**config.mk**
```make
export PLATFORM = asap7
export DESIGN_NAME = tdm_bit_scheduler
export DESIGN_NICKNAME = d
export VERILOG_FILES = /design/src/rtl/tdm_pkg.sv /design/src/rtl/tdm_slot_counter.sv /design/src/rtl/tdm_bit_scheduler.sv
export SDC_FILE = /design/constraint.sdc
export NUM_CORES = 1
export LEC_CHECK = 0
export BUFFER_PORTS_ARGS = -buffer_cell BUFx2_ASAP7_75t_R
export CAP_MARGIN = 25
export CORE_MARGIN = 1
export CORE_UTILIZATION = 35
export CORNER = WC
export DETAILED_ROUTE_END_ITERATION = 8
export PLACE_DENSITY = 0.53
export SLEW_MARGIN = 15
export SYNTH_ARGS = -nofsm -noshare
export SYNTH_HDL_FRONTEND = slang
export SYNTH_SLANG_ARGS = --single-unit
export TNS_END_PERCENT = 30
```
**constraint.sdc**
```tcl
# times in ps, capacitances in fF
create_clock -name clk -period 1210 [get_ports clk]
set_input_delay 121 -clock clk [delete_from_list [all_inputs] [get_ports clk]]
set_output_delay 121 -clock clk [all_outputs]
set_load 0.5 [all_outputs]
```
**src/rtl/tdm_pkg.sv**
```systemverilog
// ---------------------------------------------------------------------------
// tdm_pkg
// Shared types and constants for the TDM bit scheduler that feeds the 1-to-4
// active-low demultiplexer.
//   tdm_state_t : scheduler FSM state (IDLE, SEND, GAP)
//   NUM_CH/CH_W : channel count and channel-select width
//   IDLE_*      : demux drive values while no slot is being emitted
//   bi_width()  : bit-index counter width for a given word width
// ---------------------------------------------------------------------------
package tdm_pkg;

    localparam int NUM_CH = 4;
    localparam int CH_W   = 2;

    typedef enum logic [1:0] {
        IDLE = 2'd0,
        SEND = 2'd1,
        GAP  = 2'd2
    } tdm_state_t;

    // With sel=0, d=1 and e=0 every demux output sits at its inactive level.
    localparam logic [CH_W-1:0] IDLE_SEL = '0;
    localparam logic            IDLE_D   = 1'b1;
    localparam logic            IDLE_E   = 1'b0;

    // A 1-bit word still needs a 1-bit index register.
    function automatic int bi_width(input int w);
        return (w <= 1) ? 1 : $clog2(w);
    endfunction

endpackage

```
**src/rtl/tdm_slot_counter.sv**
```systemverilog
// ---------------------------------------------------------------------------
// tdm_slot_counter
// Walks the slot position of a frame: channel ch counts 0..3 every slot and
// bit index bi counts down from WIDTH-1 each time ch wraps 3->0.
// Ports:
//   clk, rst_n  : clock, asynchronous active-low reset
//   clr         : synchronous clear to the first slot (ch=0, bi=WIDTH-1)
//   adv         : advance to the next slot
//   nxt_ch      : channel of the position held after this edge
//   nxt_bi      : bit index of the position held after this edge
//   last_slot   : current position is the final slot (bi=0, ch=3)
// The "next" values are exported because the scheduler registers its outputs
// from the position the counter is about to take.
// ---------------------------------------------------------------------------
module tdm_slot_counter
    import tdm_pkg::*;
#(
    parameter int WIDTH = 8,
    parameter int BI_W  = bi_width(WIDTH)
) (
    input  logic            clk,
    input  logic            rst_n,
    input  logic            clr,
    input  logic            adv,
    output logic [CH_W-1:0] nxt_ch,
    output logic [BI_W-1:0] nxt_bi,
    output logic            last_slot
);

    localparam logic [BI_W-1:0] BI_TOP  = BI_W'(WIDTH - 1);
    localparam logic [CH_W-1:0] CH_LAST = CH_W'(NUM_CH - 1);

    logic [CH_W-1:0] ch;
    logic [BI_W-1:0] bi;

    always_comb begin
        nxt_ch = ch;
        nxt_bi = bi;
        if (clr) begin
            nxt_ch = '0;
            nxt_bi = BI_TOP;
        end else if (adv) begin
            nxt_ch = ch + 2'd1;
            if (ch == CH_LAST) begin
                nxt_bi = bi - 1'b1;
            end
        end
    end

    always_ff @(posedge clk or negedge rst_n) begin
        if (!rst_n) begin
            ch <= '0;
            bi <= BI_TOP;
        end else begin
            ch <= nxt_ch;
            bi <= nxt_bi;
        end
    end

    assign last_slot = (bi == '0) && (ch == CH_LAST);

endmodule

```
**src/rtl/tdm_bit_scheduler.sv**
```systemverilog
// ---------------------------------------------------------------------------
// tdm_bit_scheduler
// Accepts one frame of four WIDTH-bit channel words and emits it one bit per
// clock, interleaved ch0..ch3 from MSB down to LSB, on the demux inputs.
// Ports:
//   clk, rst_n  : clock, asynchronous active-low reset
//   in_valid    : frame offered on in_data/in_mask
//   in_ready    : frame accepted this cycle when in_valid is also high
//   in_data     : ch k word = in_data[k*WIDTH +: WIDTH]
//   in_mask     : per-channel enable for the frame
//   sel_a       : demux channel select
//   dout_d      : demux serial data (1 in masked or idle slots)
//   en_e        : demux enable, active high
//   frame_done  : high during the last slot of a frame
//   busy        : high in SEND or GAP
//   dbg_state   : current FSM state
// Handshake: a frame transfers on a rising edge where in_valid and in_ready
// are both high; in_ready is a function of state and slot position only, and
// the offered frame may change freely while in_ready is low.
// ---------------------------------------------------------------------------
module tdm_bit_scheduler
    import tdm_pkg::*;
#(
    parameter int WIDTH = 8,
    parameter int GAP   = 0
) (
    input  logic                    clk,
    input  logic                    rst_n,
    input  logic                    in_valid,
    output logic                    in_ready,
    input  logic [NUM_CH*WIDTH-1:0] in_data,
    input  logic [NUM_CH-1:0]       in_mask,
    output logic [CH_W-1:0]         sel_a,
    output logic                    dout_d,
    output logic                    en_e,
    output logic                    frame_done,
    output logic                    busy,
    output tdm_state_t              dbg_state
);

    localparam int BI_W = bi_width(WIDTH);

    tdm_state_t        state;
    logic [WIDTH-1:0]  shadow_word [NUM_CH];
    logic [NUM_CH-1:0] shadow_mask;
    logic [3:0]        gap_cnt;

    logic              handshake;
    logic              slot_load;
    logic              last_slot;
    logic [CH_W-1:0]   nxt_ch;
    logic [BI_W-1:0]   nxt_bi;
    logic              nxt_bit;
    logic              nxt_en;
    logic              nxt_last;

    // With no gap the last slot doubles as an accept cycle so frames abut.
    assign in_ready  = (state == IDLE) ||
                       ((state == SEND) && last_slot && (GAP == 0));
    assign handshake = in_valid && in_ready;
    // A slot is registered either for a freshly accepted frame or for the
    // next position of the frame in flight.
    assign slot_load = handshake || ((state == SEND) && !last_slot);
    assign busy      = (state == SEND) || (state == tdm_pkg::GAP);
    assign dbg_state = state;

    tdm_slot_counter #(
        .WIDTH (WIDTH),
        .BI_W  (BI_W)
    ) u_slot_counter (
        .clk       (clk),
        .rst_n     (rst_n),
        .clr       (handshake),
        .adv       ((state == SEND) && !last_slot),
        .nxt_ch    (nxt_ch),
        .nxt_bi    (nxt_bi),
        .last_slot (last_slot)
    );

    // The first slot of a new frame comes straight from the input bus because
    // the shadow registers are only written on this same edge.
    always_comb begin
        nxt_bit = shadow_word[nxt_ch][nxt_bi];
        nxt_en  = shadow_mask[nxt_ch];
        if (handshake) begin
            nxt_bit = in_data[WIDTH-1];
            nxt_en  = in_mask[0];
        end
        nxt_last = (nxt_ch == CH_W'(NUM_CH - 1)) && (nxt_bi == '0);
    end

    always_ff @(posedge clk or negedge rst_n) begin
        if (!rst_n) begin
            state       <= IDLE;
            sel_a       <= IDLE_SEL;
            dout_d      <= IDLE_D;
            en_e        <= IDLE_E;
            frame_done  <= 1'b0;
            gap_cnt     <= '0;
            shadow_mask <= '0;
            for (int k = 0; k < NUM_CH; k++) begin
                shadow_word[k] <= '0;
            end
        end else begin
            if (handshake) begin
                shadow_mask <= in_mask;
                for (int k = 0; k < NUM_CH; k++) begin
                    shadow_word[k] <= in_data[k*WIDTH +: WIDTH];
                end
            end

            if (slot_load) begin
                sel_a      <= nxt_ch;
                dout_d     <= nxt_en ? nxt_bit : IDLE_D;
                en_e       <= nxt_en;
                frame_done <= nxt_last;
            end else begin
                sel_a      <= IDLE_SEL;
                dout_d     <= IDLE_D;
                en_e       <= IDLE_E;
                frame_done <= 1'b0;
            end

            case (state)
                IDLE: begin
                    if (handshake) begin
                        state <= SEND;
                    end
                end
                SEND: begin
                    if (last_slot && !handshake) begin
                        if (GAP > 0) begin
                            state   <= tdm_pkg::GAP;
                            gap_cnt <= 4'(GAP - 1);
                        end else begin
                            state <= IDLE;
                        end
                    end
                end
                tdm_pkg::GAP: begin
                    if (gap_cnt == '0) begin
                        state <= IDLE;
                    end else begin
                        gap_cnt <= gap_cnt - 4'd1;
                    end
                end
                default: begin
                    state <= IDLE;
                end
            endcase
        end
    end

endmodule

```
Word-level counts from Yosys, hierarchy flattened. Cells that the tools add are included.

Add/sub/neg operators: 3. $lt $le $gt $ge: 3. Eq/ne operators: 7. Multiplexer cells: 23. Bitwise logic cells: 2. Reduce and logical (&&, ||, !) cells: 17.

Operators by type and width (count): binary-select mux 8 bit (select 2 bit) (1); 2-to-1 mux 8 bit (2); 2-to-1 mux 2 bit (6); 2-to-1 mux 3 bit (3); 2-to-1 mux 1 bit (8); == test 2 bit (second input constant) (3); logical AND 1 bit (6); zero test 3 bit (2); one-hot mux 2 bit (3 select lines) (1); zero test 4 bit (1); < comparator 3 x 4 -> 1 bit (second input constant) (1); != test 2 x 1 -> 1 bit (second input constant) (2); subtractor 4 x 1 -> 4 bit (second input constant) (1); binary-select mux 1 bit (select 3 bit) (1); >= comparator 3 bit (second input constant) (1); logical OR 1 bit (3); < comparator 2 x 3 -> 1 bit (second input constant) (1); NOT 2 -> 3 bit (1); AND reduction 3 bit (1); subtractor 3 x 1 -> 3 bit (second input constant) (1); adder 2 x 1 -> 2 bit (second input constant) (1); binary-select mux 1 bit (select 2 bit) (1); == test 2 x 1 -> 1 bit (second input constant) (1); zero test 1 bit (2); 4 further kinds (4).

Flip-flop bits (word level): 52. Input bits: 39. Output and inout port bits: 9. Logic and storage cells: 68.

Depth between registers and ports, before layout. Gate-level depths: netlist of run 1.

Depth in word-level cells: 15. Depth in mapped cells: 10. Depth with buffers taken out: 8.

Modules after synthesis. Synthesis of run 1 repeated with hierarchy kept, for this count alone.

Cell total of the unflattened synthesis: 247. Area total of the unflattened synthesis: 35.517 um2.

Modules (own cells, without submodules): tdm_bit_scheduler (times used 1, cells each 219, area each 31.274 um2, sequential area each 15.921 um2); tdm_slot_counter (times used 1, cells each 28, area each 4.243 um2, sequential area each 1.895 um2).

Worst setup path before layout of run 1. OpenSTA, ideal clock, no wires.

Path kind: register to register. Start: reg state[0] (netlist: dbg_state[0]). End: reg dout_d. Setup time: 11.6 ps. Data arrival time: 476.9 ps. Required time: 1198.4 ps. Slack: 721.5 ps. Stages on the path, launching flop included: 9. Path buffers: 1. Period minus slack after synthesis: 488.5 ps. Path through: DFFASRHQNx1 > BUFx12f > AND2x4 > AO21x1 > OR3x1 > OA211x2 > OR3x1 > AO33x2 > AO211x2.

Cells in the longest elaborated chain, start to end: 14. Elaborated cells on any way between the ends: 23. Classes of those cells: eq/ne: 1; mux: 15; bitwise: 1; reduce/logical: 6.

RTL lines: from (decl) (RTL line tdm_bit_scheduler.sv:43) `tdm_state_t state;`; from (signal assigned) (RTL line tdm_bit_scheduler.sv:133) `state <= tdm_pkg::GAP;`; == test 2 x 1 -> 1 bit (RTL line tdm_bit_scheduler.sv:59, tdm_bit_scheduler.sv:63, tdm_bit_scheduler.sv:74); logical AND 1 bit (RTL line tdm_bit_scheduler.sv:59) `((state == SEND) && last_slot && (GAP == 0));`; logical OR 1 bit (RTL line tdm_bit_scheduler.sv:58) `assign in_ready = (state == IDLE) ||`; logical AND 1 bit (RTL line tdm_bit_scheduler.sv:60) `assign handshake = in_valid && in_ready;`; 2-to-1 mux 2 bit (RTL line tdm_slot_counter.sv:39) `if (clr) begin`; NOT 2 -> 3 bit (not written as such) (RTL line tdm_bit_scheduler.sv:83) `nxt_bit = shadow_word[nxt_ch][nxt_bi];`; binary-select mux 8 bit (select 2 bit) (RTL line tdm_bit_scheduler.sv:83); 2-to-1 mux 8 bit (not written as such) (2 in a row) (RTL line tdm_bit_scheduler.sv:83); binary-select mux 1 bit (select 3 bit) (RTL line tdm_bit_scheduler.sv:83); 2-to-1 mux 1 bit (not written as such) (RTL line tdm_bit_scheduler.sv:83); 2-to-1 mux 1 bit (RTL line tdm_bit_scheduler.sv:85) `if (handshake) begin`; 2-to-1 mux 1 bit (RTL line tdm_bit_scheduler.sv:114) `dout_d <= nxt_en ? nxt_bit : IDLE_D;`; 2-to-1 mux 1 bit * (RTL line tdm_bit_scheduler.sv:112) `if (slot_load) begin`; to (signal assigned) (RTL line tdm_bit_scheduler.sv:114); to (decl) (RTL line tdm_bit_scheduler.sv:34) `output logic dout_d,`.

Mark *: on every way between the ends. The rest lies on a longest branch, timed or not. The select of a mux whose other input is x is not followed. A chain may end at the register's enable or synchronous reset.

Final worst setup path of run 1.
Start: reg u_slot_counter.ch[0]. End: reg dout_d.

Cells in the longest elaborated chain, start to end: 15. Elaborated cells on any way between the ends: 26. Classes of those cells: add/sub: 1; eq/ne: 1; mux: 16; bitwise: 1; reduce/logical: 7.

RTL lines: from (decl) (RTL line tdm_slot_counter.sv:33) `logic [CH_W-1:0] ch;`; from (signal assigned) (RTL line tdm_slot_counter.sv:55) `ch <= nxt_ch;`; == test 2 bit (RTL line tdm_slot_counter.sv:44, tdm_slot_counter.sv:60); logical AND 1 bit (RTL line tdm_slot_counter.sv:60) `assign last_slot = (bi == '0) && (ch == CH_LAST);`; zero test 1 bit or logical AND 1 bit (tied branches) (RTL line tdm_bit_scheduler.sv:63, tdm_bit_scheduler.sv:74, tdm_bit_scheduler.sv:59); logical AND 1 bit or logical OR 1 bit (tied branches) (RTL line tdm_bit_scheduler.sv:63, tdm_bit_scheduler.sv:74, tdm_bit_scheduler.sv:58); 2-to-1 mux 2 bit or logical AND 1 bit (tied branches) (RTL line tdm_slot_counter.sv:42, tdm_bit_scheduler.sv:60); 2-to-1 mux 2 bit (RTL line tdm_slot_counter.sv:39); NOT 2 -> 3 bit (not written as such) (RTL line tdm_bit_scheduler.sv:83); binary-select mux 8 bit (select 2 bit) (RTL line tdm_bit_scheduler.sv:83); 2-to-1 mux 8 bit (not written as such) (2 in a row) (RTL line tdm_bit_scheduler.sv:83); binary-select mux 1 bit (select 3 bit) (RTL line tdm_bit_scheduler.sv:83); 2-to-1 mux 1 bit (not written as such) (RTL line tdm_bit_scheduler.sv:83); 2-to-1 mux 1 bit (RTL line tdm_bit_scheduler.sv:85); 2-to-1 mux 1 bit (RTL line tdm_bit_scheduler.sv:114); 2-to-1 mux 1 bit * (RTL line tdm_bit_scheduler.sv:112).

Marked as above.

==> metrics.md, run 1 <==
| Metric | Value |
|---|---|
| CP Buf/Inv Count | `2` |
| Synth Instances | `300` |
| Postcts setup bufs | `0` |
| Comb power frac | `54.9%` |
| Pins over their slew limit | `0` |
| CTS tree | `done` |
| Number of I/O port buffers | `46` |
| Non-filler cells, final | `464` |
| Delay of the slowest cell on the worst path | `186 ps` |
| Detail Placement HPWL | `661 um` |
| # resized after CTS | `0` |
| DR WL/cell | `1.89 um` |
| Final nets | `422` |
| Register area share after synthesis | `42.2%` |
| Internal | `0.000132 W` |
| Die footprint | `169 um^2` |
| Startpoint class of the critical path | `flop` |
| WP data arrival | `785 ps` |
| Area Growth Syn to Fin | `16.5%` |
| Clk buf depth | `2` |
| RSZ-0062 raised after global routing | `false` |
| Placed cells | `456` |
| Pre-antenna DRT Iters | `3` |
| Crit Path Class | `flop to flop` |
| Max_cap viols | `0` |
| Yosys Warn Count | `1` |
| Outcome | `finished clean` |
| Psw | `0.0000858 W` |
| Leakage | `441 nW` |
| Rows | `40` |
| Overflow left after global routing | `0` |
| Clock Sinks | `47` |
| Busiest grt layer | `M2` |
| Flop-to-flop setup slack | `508 ps` |
| Dpl cell area | `48.3 um^2` |
| CTS Buf Count | `5` |
| Vias | `2997` |
| Power share of the sequential group | `35.4%` |
| Worst-Skew Late Latency | `86 ps` |
| DRC viols | `0` |
| GR Layer Usage M2 | `16.2%` |
| Relative slew slack | `27.1%` |
| Storage cell area | `17.8 um^2` |
| Ys async rst share | `100%` |
| CTS H-tree lvls | `2` |
| Largest cells by area after synthesis | `DFFASRHQNx1 (42%), NAND2x1 (6.6%), AO21x1 (6.4%)` |
| Critical path's top delay family | `buffers and inverters` |
| GR Layer Usage M4 | `1.82%` |
| CP Max Fanout | `18` |
| First-pass GRT wire length | `1.39 mm` |
| Initial core utilization | `35.9%` |
| Dominant synthesized flop cell | `DFFASRHQNx1` |
| Cell area after layout | `49.2 um^2` |
| Io pins | `48` |
| Area of the core | `118 um^2` |
| Die Y | `13.0 um` |
| Worst EP required | `1293 ps` |
| CP Capture Type | `flop` |
| Setup TNS | `0 ps` |
| Mapped Avg Cell Area | `0.141 um^2` |
| Critical-path cell list | `INVx1 -> NAND2x1 -> OAI21x1 -> BUFx2 -> OR3x1 -> AO221x1 -> AO33x2 -> AO211x2` |
| Final Setup Violations | `0` |
| M3 Track Usage GR | `12.4%` |
| # fillers | `608` |
| Clk root buf | `BUFx4` |
| Final Hold Fails | `0` |
| DR vias/cell | `6.46` |
| Hold crit path type | `input pin to async pin` |
| Multi-input gate area | `20.9 um^2` |
| Worst Tran Pin Value | `233 ps` |
| Post-synth top area share | `42.2%` |
| Crit Reg-Reg Startpoint | `u_slot_counter.ch[0]` |
| Clk slew on worst S/H paths | `43 ps` |
| Top-count cell post-synth | `DFFASRHQNx1` |
| Synth top cells by count | `DFFASRHQNx1 (47), NAND2x1 (32), AO21x1 (31)` |
| CTS Hold Buffers Added | `0` |
| Netlist cell types | `41` |
| Clock share of power | `9.7%` |
| Critical path launch point | `u_slot_counter.ch[0]` |
| Clk_skew | `7.78 ps` |
| Total Wirelength | `878 um` |
| Crit path time final | `702 ps` |
| 1st-iter DRT viols | `67` |
| CP max-delay cell | `DFFASRHQNx1` |
| Fmax | `1430 MHz` |
| Overall global routing resource usage | `6.55%` |
| GPL Wtd Cong | `0.561` |
| Post-synth top area cell | `DFFASRHQNx1` |
| Pwr Density | `4440 mW/mm^2` |
| Vias in the first global route | `2760` |
| Final period util | `58.0%` |
| Synthesized cell area | `42.2 um^2` |
| Share of cells above drive strength 1 | `35.7%` |
| Antenna viol nets, final | `0` |
| VDD IR max | `0.00135 V` |
| # diodes | `0` |
| Flops & latches, synth | `47` |
| Sw Share | `39.3%` |
| Largest net degree at the start of global routing | `33` |
| Die width | `13.0 um` |
==> through the flow <==
step / util, % / worst slack [ps] / power [W] / hold WS (ps)
CTS: 41.8 / 509 / 0.000220 / 39.9
floorplan: - / 721 / 0.000186 / 78.2
global route: 41.8 / 477 / 0.000228 / 40.1
finish: 41.8 / 508 / 0.000219 / 39.2
detailed placement: 41.0 / 515 / 0.000199 / 87.8
global placement: 41.0 / 530 / 0.000199 / 86.6
==> cells in the final DEF (no fill, tap or decap), types with 2 or more instances in the layout <==
master | synthesis | final
BUFx2 | 13 | 50
DFFASRHQNx1 | 47 | 47
TIEHIx1 | 1 | 47
NAND2x1 | 32 | 32
AO21x1 | 31 | 31
AND2x2 | 27 | 27
OA21x2 | 25 | 25
INVx1 | 24 | 24
OR3x1 | 11 | 11
AOI21x1 | 9 | 9
AND3x1 | 8 | 8
INVx2 | 6 | 6
AND4x1 | 6 | 6
NOR2x1 | 5 | 5
OA211x2 | 5 | 5
AO221x1 | 5 | 5
BUFx4 | 0 | 5
OAI21x1 | 4 | 4
OR4x1 | 4 | 4
AOI221x1 | 4 | 4
AND5x1 | 3 | 3
OR2x2 | 2 | 2
AO31x2 | 2 | 2
INVx4 | 1 | 2
OA31x2 | 2 | 2
AOI211x1 | 2 | 2
AO211x2 | 2 | 2
==> power groups by stage <==
stage	Combinational (W)	Sequential, W	Clock [W]
floorplan	0.000113	0.0000727	0
global placement	0.000120	0.0000787	0
detailed placement	0.000120	0.0000785	0
CTS	0.000121	0.0000774	0.0000216
global route	0.000127	0.0000787	0.0000227
finish	0.000120	0.0000774	0.0000211
==> layer usage <==
| layer | part of all wire (%) | wire (um) |
|---|---|---|
| M2 | 43 | 374 |
| M3 | 48 | 418 |
| M4 | 7.1 | 62 |
| M5 | 2.5 | 22 |
| M6 | 0 | 0 |
| M7 | 0 | 0 |
==> area by class of cell <==
cell class,count,area share [%]
timing repair buffer,50,7.41
clock buffer,6,1.39
inverter,32,3.17
tap,80,4.74
clock inverter,2,0.385
tie,48,4.27
multi-input combinational,199,42.4
sequential,47,36.2
==> registers in the layout, summed over array words and instances, names as in the netlist <==
signal             cells
frame_done             1
sel_a                  2
dbg_state              1
u_slot_counter.bi      3
dout_d                 1
shadow_word           32
en_e                   1
u_slot_counter.ch      2
shadow_mask            4
==> cells by family after synthesis <==
kind of cell	count (synthesis)	synth area share (%)
other	2	0.207
buffers and inverters	52	8.22
AO/OA/AOI/OAI	95	26.4
AND/OR/NAND/NOR	103	22.6
flip-flops	47	42.2
XOR/XNOR	1	0.380
==> worst paths after layout <==
kind | depth (start not counted) | end
worst min register to register | 1 | shadow_word[22]
worst min-delay path | 1 | shadow_word[5]
worst max-delay path | 8 | dout_d
max in group asynchronous | 2 | u_slot_counter.bi[1]
min in group clk | 2 | shadow_mask[3]
worst max register to register | 8 | dout_d
==> worst register-to-register path, stage by stage (launching register included) <==
cell         delay [ps]
DFFASRHQNx1         186
INVx1               115
NAND2x1              57
OAI21x1              55
BUFx2                86
OR3x1                60
AO221x1              44
AO33x2               62
AO211x2              36
No activity file was read; power rests on OpenSTA's default activity.
==> run 2, diff against run 1 <==
ABC_AREA = 1   (was unset)
PLACE_DENSITY = 0.55   (was 0.53)
clock period = 590 ps   (was 1210 ps; I/O delays follow)
==> run 2 against run 1 <==
Non-clock buffer count up 39. Highest routed layer unchanged. Largest cell class unchanged. Count of clock-buffer cells in the layout up 1. Synthesized cell count down 12%. Critical path type unchanged.
==> metrics.md, run 2 <==
| Metric | Value |
|---|---|
| Critical-path cell list | `INVx8 -> OAI21x1 -> NAND3x2 -> OAI21x1 -> AO21x1 -> OAI21x1 -> NOR2x1 -> NOR2x1 -> OAI21x1 -> NAND2x2` |
| Outcome | `finished clean` |
| Synth Instances | `264 (-12%)` |
| Commonest non-fill, non-tap cells in the layout | `BUFx2 (90), NOR2x1 (50), DFFASRHQNx1 (47), TIEHIx1 (47), AO21x1 (37)` |
| Ys async rst share | `100% (unchanged)` |
| CTS Buf Count | `5 (unchanged)` |
| Post-synth top area share | `46.2% (+4.0 points)` |
| Clock Sinks | `47 (unchanged)` |
| Largest cells by area after synthesis | `DFFASRHQNx1 (46%), NOR2x1 (11%), AO21x1 (8.4%)` |
| Dominant synthesized flop cell | `DFFASRHQNx1` |
| Crit path time final | `555 ps (-147 ps)` |
| WP data arrival | `613 ps (-172 ps)` |
| Overall global routing resource usage | `6.32% (-0.23 points)` |
| Pre-antenna DRT Iters | `3 (unchanged)` |
| Max_cap viols | `0 (unchanged)` |
| Register area share after synthesis | `46.2% (+4.0 points)` |
| Delay of the slowest cell on the worst path | `137 ps (-49 ps)` |
| Dpl cell area | `45.6 um^2 (-5.6%)` |
| Worst-Skew Late Latency | `85 ps (-2 ps)` |
| Mapped Avg Cell Area | `0.146 um^2 (+3.7%)` |
| Startpoint class of the critical path | `flop` |
| M4 Wirelength | `38 um (-39%)` |
| Die footprint | `156 um^2 (-7.4%)` |
| Final period util | `94.0% (+36 points)` |
| 1st-iter DRT viols | `39 (-42%)` |
| DR vias/cell | `5.72 (-11%)` |
| Total Wirelength | `746 um (-15%)` |
| Max reg flops | `32 (unchanged)` |
| Largest net degree at the start of global routing | `59 (+79%)` |
| CTS tree | `done` |
| Worst EP required | `649 ps (-645 ps)` |
| Cell area after layout | `49.0 um^2 (-0.47%)` |
| CP max-delay cell | `DFFASRHQNx1` |
| # diodes | `0 (unchanged)` |
| Detail Placement HPWL | `577 um (-13%)` |
| Fmax | `1800 MHz (+27%)` |
| RSZ-0062 raised after global routing | `false` |
| Vias | `2685 (-10%)` |
| Number of I/O port buffers | `46 (unchanged)` |
| Rows | `38 (-5.0%)` |
| CP Max Fanout | `10 (-8)` |
| Clk_skew | `9.44 ps (+1.66 ps)` |
| Clk root buf | `BUFx2` |
| # resized after CTS | `0 (unchanged)` |
| Synthesized cell area | `38.6 um^2 (-8.7%)` |
| Synth top cells by count | `NOR2x1 (50), DFFASRHQNx1 (47), AO21x1 (37)` |
| GPL Wtd Cong | `0.543 (-3.1%)` |
| Commonest non-fill, non-tap cell in the layout | `BUFx2` |
| Final nets | `431 (+2.1%)` |
| Crit Path Class | `flop to flop` |
| First-pass GRT wire length | `1.25 mm (-10%)` |
| Largest regs | `shadow_word (32), shadow_mask (4), u_slot_counter.bi (3)` |
| Leakage | `414 nW (-6.2%)` |
| Netlist cell types | `28 (-32%)` |
| DR WL/cell | `1.59 um (-16%)` |
| Flops & latches, synth | `47 (unchanged)` |
| Hold crit path type | `input pin to async pin` |
| Hold slack | `5.90 ps (-33.3 ps)` |
| Setup TNS | `0 ps (unchanged)` |
| Top reg by flops | `shadow_word` |
| Area of the core | `107 um^2 (-9.2%)` |
| Pins over their slew limit | `0 (unchanged)` |
| Clk buf depth | `2 (unchanged)` |
| Top-count cell post-synth | `NOR2x1` |
| Clk slew on worst S/H paths | `65 ps (+22 ps)` |
| Share of cells above drive strength 1 | `31.8% (-3.9 points)` |
| Pwr Density | `9800 mW/mm^2 (+120%)` |
| Post-synth top area cell | `DFFASRHQNx1` |
| Yosys Warn Count | `1 (unchanged)` |
| Overflow left after global routing | `0 (unchanged)` |
| CTS H-tree lvls | `2 (unchanged)` |
| Final Setup Violations | `0 (unchanged)` |
| Die width | `12.5 um (-3.8%)` |
| Core Util, Final | `45.8% (+4.0 points)` |
| Final Hold Fails | `0 (unchanged)` |
| DR WL M3 | `371 um (-11%)` |
| Initial core utilization | `36.1% (+0.20 points)` |
| Antenna viol nets, final | `0 (unchanged)` |
| Worst Tran Pin Value | `202 ps (-31.1 ps)` |
| Io pins | `48 (unchanged)` |
| Area Growth Syn to Fin | `27.0%` |
| Vias in the first global route | `2646 (-4.1%)` |
| Relative slew slack | `36.8% (+9.7 points)` |
| CP Capture Type | `flop` |
| DRC viols | `0 (unchanged)` |
| Die Y | `12.5 um (-3.8%)` |
| Most frequent cell on the critical path | `OAI21x1` |
| VDD IR max | `0.00306 V (+130%)` |
| M2 wire length | `306 um (-18%)` |
## run 2: cell families (layout without fill, tap and decap cells)
family,count (synthesis),after routing,share of synthesized area [%]
AO/OA/AOI/OAI,88,88,24.5
XOR/XNOR,1,1,0.416
buffers and inverters,39,122,6.73
flip-flops,47,47,46.2
other,2,48,0.227
AND/OR/NAND/NOR,87,87,21.9
## run 2: final timing paths
| check | start | to | slack, ps | cells after the start |
|---|---|---|---|---|
| max in group asynchronous | rst_n | u_slot_counter.ch[1] | 408 | 3 |
| hold / removal | rst_n | shadow_word[14] | 6 | 2 |
| setup reg to reg | dbg_state[0] | dout_d | 35 | 10 |
| setup / recovery | dbg_state[0] | dout_d | 35 | 10 |
| hold reg to reg | shadow_word[31] | shadow_word[31] | 86 | 1 |
| min in group clk | in_valid | dbg_state[0] | 9 | 3 |
## run 2: layout make-up
type                    instances  area, um^2
tie cells                      48        2.10
repair buffers                 89        6.63
clock inverters                 1      0.0729
well taps                      76        2.22
flip-flops and latches         47        17.8
clock buffers                   7       0.744
multi-input cells             176        18.1
fillers                       584        58.0
inverters                      25        1.33
## run 2: power by group
group          switching [W]  internal, W  leakage, nW
Clock              0.0000235    0.0000175         13.3
Sequential         0.0000316     0.000131          116
Combinational       0.000155     0.000121          285
Total               0.000210     0.000269          414
## run 2: through the flow
stage | setup WS (ps) | instances | total power [W]
finish | 35.4 | 469 | 0.000480
global route | 13.7 | 469 | 0.000502
CTS | 39.5 | 469 | 0.000483
detailed placement | 49.5 | 426 | 0.000440
global placement | 51.7 | 426 | 0.000439
floorplan | 82.8 | 310 | 0.000400
## run 2: routing by layer
metal  share of wire, %  GRT usage (%)
M2                   41           14.4
M3                   50           12.8
M4                  5.1           1.78
M5                  4.0           1.92
M6                    0              0
M7                    0              0
## run 2: repair_timing
| action | CTS | global route |
|---|---|---|
| setup buffers | 0 | 0 |
| endpoints found under the hold margin | 49 | 0 |
| hold buffers | 35 | 0 |
## run 2: worst max-delay path, delay by kind of cell, from the launching register on
kind	cells	cell delay, ps
simple gates	4	141
flops	1	137
compound gates	5	213
buf+inv	1	32
==> run 3, diff against run 2 <==
ABC_AREA = unset   (was 1)
CORE_UTILIZATION = 52   (was 35)
PLACE_DENSITY = 0.76   (was 0.55)
==> run 3 against run 2 <==
Count of clock-buffer cells in the layout increased by 1. Largest cell class unchanged. Design area increased by 3.2%. Worst hold slack improved by 12 ps. Die area decreased by 22%.
==> metrics.md, run 3 (synthesis results as in run 1) <==
| Metric | Value |
|---|---|
| Crit path time final | `550 ps (-4.53 ps)` |
| Clk root buf | `BUFx2` |
| Initial core utilization | `52.9% (+17 points)` |
| Postcts setup bufs | `0 (unchanged)` |
| Crit Reg-Reg Startpoint | `u_slot_counter.ch[0]` |
| Max_cap viols | `0 (unchanged)` |
| CP max-delay cell | `DFFASRHQNx1` |
| Crit Path Class | `flop to flop` |
| Hold crit path type | `input pin to flop` |
| Outcome | `finished clean` |
| Area of the core | `79.9 um^2 (-25%)` |
| DR WL M3 | `388 um (+4.6%)` |
| DR vias/cell | `6.57 (+15%)` |
| Startpoint class of the critical path | `flop` |
| Worst EP required | `674 ps (+26 ps)` |
| Overall global routing resource usage | `8.45% (+2.1 points)` |
| Final period util | `93.2% (-0.77 points)` |
| Critical path launch point | `u_slot_counter.ch[0]` |
| Worst Tran Pin Value | `203 ps (+0.490 ps)` |
| Largest net degree at the start of global routing | `34 (-42%)` |
| Hold Path Origin | `in_data[30]` |
| Critical path's top delay family | `compound AO/OA/AOI/OAI gates` |
| Critical-path cell list | `OR2x2 -> AO22x1 -> AO21x2 -> INVx3 -> OA211x2 -> OR3x1 -> AO33x2 -> AO211x2` |
| Clk buf depth | `2 (unchanged)` |
| Rows | `33 (-13%)` |
| Commonest non-fill, non-tap cells in the layout | `BUFx2 (80), DFFASRHQNx1 (47), TIEHIx1 (47), NAND2x1 (32), AO21x1 (31)` |
| Vias in the first global route | `2909 (+9.9%)` |
| Overflow left after global routing | `0 (unchanged)` |
| 1st-iter DRT viols | `69 (+77%)` |
| Number of I/O port buffers | `46 (unchanged)` |
| Placed cells | `446 (+4.7%)` |
| Die Y | `11.0 um (-12%)` |
| M2 wire length | `302 um (-1.3%)` |
| Pins over their slew limit | `0 (unchanged)` |
| Pwr Density | `8840 mW/mm^2 (-9.8%)` |
| Clk slew on worst S/H paths | `64 ps (-2 ps)` |
| CTS tree | `done` |
| WP data arrival | `634 ps (+21 ps)` |
| Vias | `3121 (+16%)` |
| Clk_skew | `9.83 ps (+0.391 ps)` |
| DRC viols | `0 (unchanged)` |
| Pre-antenna DRT Iters | `2 (-1)` |
| Setup TNS | `0 ps (unchanged)` |
| Share of cells above drive strength 1 | `39.9% (+8.0 points)` |
| Die footprint | `121 um^2 (-22%)` |
| # diodes | `0 (unchanged)` |
| Top reg by flops | `shadow_word` |
| Die width | `11.0 um (-12%)` |
| Antenna viol nets, final | `0 (unchanged)` |
| First-pass GRT wire length | `1.34 mm (+7.6%)` |
| CP Capture Type | `flop` |
| Relative slew slack | `36.6% (-0.15 points)` |
| Max reg flops | `32 (unchanged)` |
| Io pins | `48 (unchanged)` |
| CP Buf/Inv Count | `1 (unchanged)` |
| Clock Sinks | `47 (unchanged)` |
| Final Hold Fails | `0 (unchanged)` |
| Leakage | `465 nW (+12%)` |
| CP Max Fanout | `12 (+2)` |
| DR WL/cell | `1.71 um (+7.6%)` |
| Area Growth Syn to Fin | `19.7%` |
| Largest regs | `shadow_word (32), shadow_mask (4), u_slot_counter.bi (3)` |
| Worst-Skew Late Latency | `83 ps (-2 ps)` |
| Fmax | `1820 MHz (+0.82%)` |
| Total Wirelength | `813 um (+9.0%)` |
| Detail Placement HPWL | `608 um (+5.4%)` |
| CTS H-tree lvls | `2 (unchanged)` |
| CTS Buf Count | `5 (unchanged)` |
| # fillers | `456 (-22%)` |
| RSZ-0062 raised after global routing | `false` |
| GPL Wtd Cong | `0.577 (+6.3%)` |
| VDD IR max | `0.00231 V (-24%)` |
| Non-filler cells, final | `475 (+1.3%)` |
| Final nets | `447 (+3.7%)` |
| Final Setup Violations | `0 (unchanged)` |
| M4 Wirelength | `90 um (+140%)` |
| Commonest non-fill, non-tap cell in the layout | `BUFx2` |
| Delay of the slowest cell on the worst path | `162 ps (+25 ps)` |
run 3: cell types whose count changed in the layout (fill, tap and decap cells not counted), moves of 10 or more:
cell	before	now
AND2x2	7	27
BUFx2	90	80
NAND2x1	16	32
NOR2x1	50	5
OA21x2	10	25
OAI21x1	23	4
OR3x1	1	11
run 3: final timing paths:
path / cells after the start / to / slack [ps]
min reg2reg: 1 / shadow_word[20] / 87
min: 3 / shadow_word[6] / 18
max: 8 / dout_d / 40
max in group asynchronous: 3 / shadow_word[30] / 400
min in group asynchronous: 2 / u_slot_counter.ch[1] / 20
max reg2reg: 8 / dout_d / 40
run 3: per-stage QoR:
step	worst slack (ps)	power (W)	util [%]	hold slack, ps	cell area (um^2)
2_1_floorplan	101	0.000380	-	16.2	44.3
3_3_place_gp	36.1	0.000403	60.4	88.0	48.2
3_5_place_dp	24.2	0.000405	60.4	88.9	48.2
4_1_cts	17.2	0.000446	63.2	0.216	50.5
5_1_grt	28.6	0.000463	63.3	9.45	50.5
6_report	39.9	0.000447	63.3	17.9	50.5
run 3: final cells by class:
class | count | area (um^2) | area share (%)
clock buffers | 8 | 0.787 | 1.56
inverters | 32 | 1.57 | 3.12
multi-input cells | 199 | 20.9 | 41.3
flip-flops and latches | 47 | 17.8 | 35.2
well taps | 66 | 1.92 | 3.81
tie cells | 48 | 2.10 | 4.15
repair buffers | 75 | 5.48 | 10.8
run 3: repair_timing:
item / in CTS / in global routing
endpoints found under the setup margin: 0 / 5
resized for setup: 0 / 1
hold buffers: 20 / 1
hold endpoints to repair: 21 / 2
run 3: per-layer routing:
metal  vias up  share of wire, %  GRT usage, %
M5           0               3.8          2.47
M6           0                 0             0
M1        1196                 -             -
M2        1675                37          19.7
M3         206                48          16.4
M4          44                11          2.78
M7           -                 0             0
run 3: tightest hold or removal path, stage by stage:
cell and delay [ps]:
BUFx2 23, AND2x2 28, AO21x1 26
run 3: where the power goes:
| part | internal, W | switching [W] | leakage, nW |
|---|---|---|---|
| Clock | 0.0000170 | 0.0000224 | 12.3 |
| Combinational | 0.000130 | 0.000119 | 335 |
| Sequential | 0.000125 | 0.0000323 | 117 |
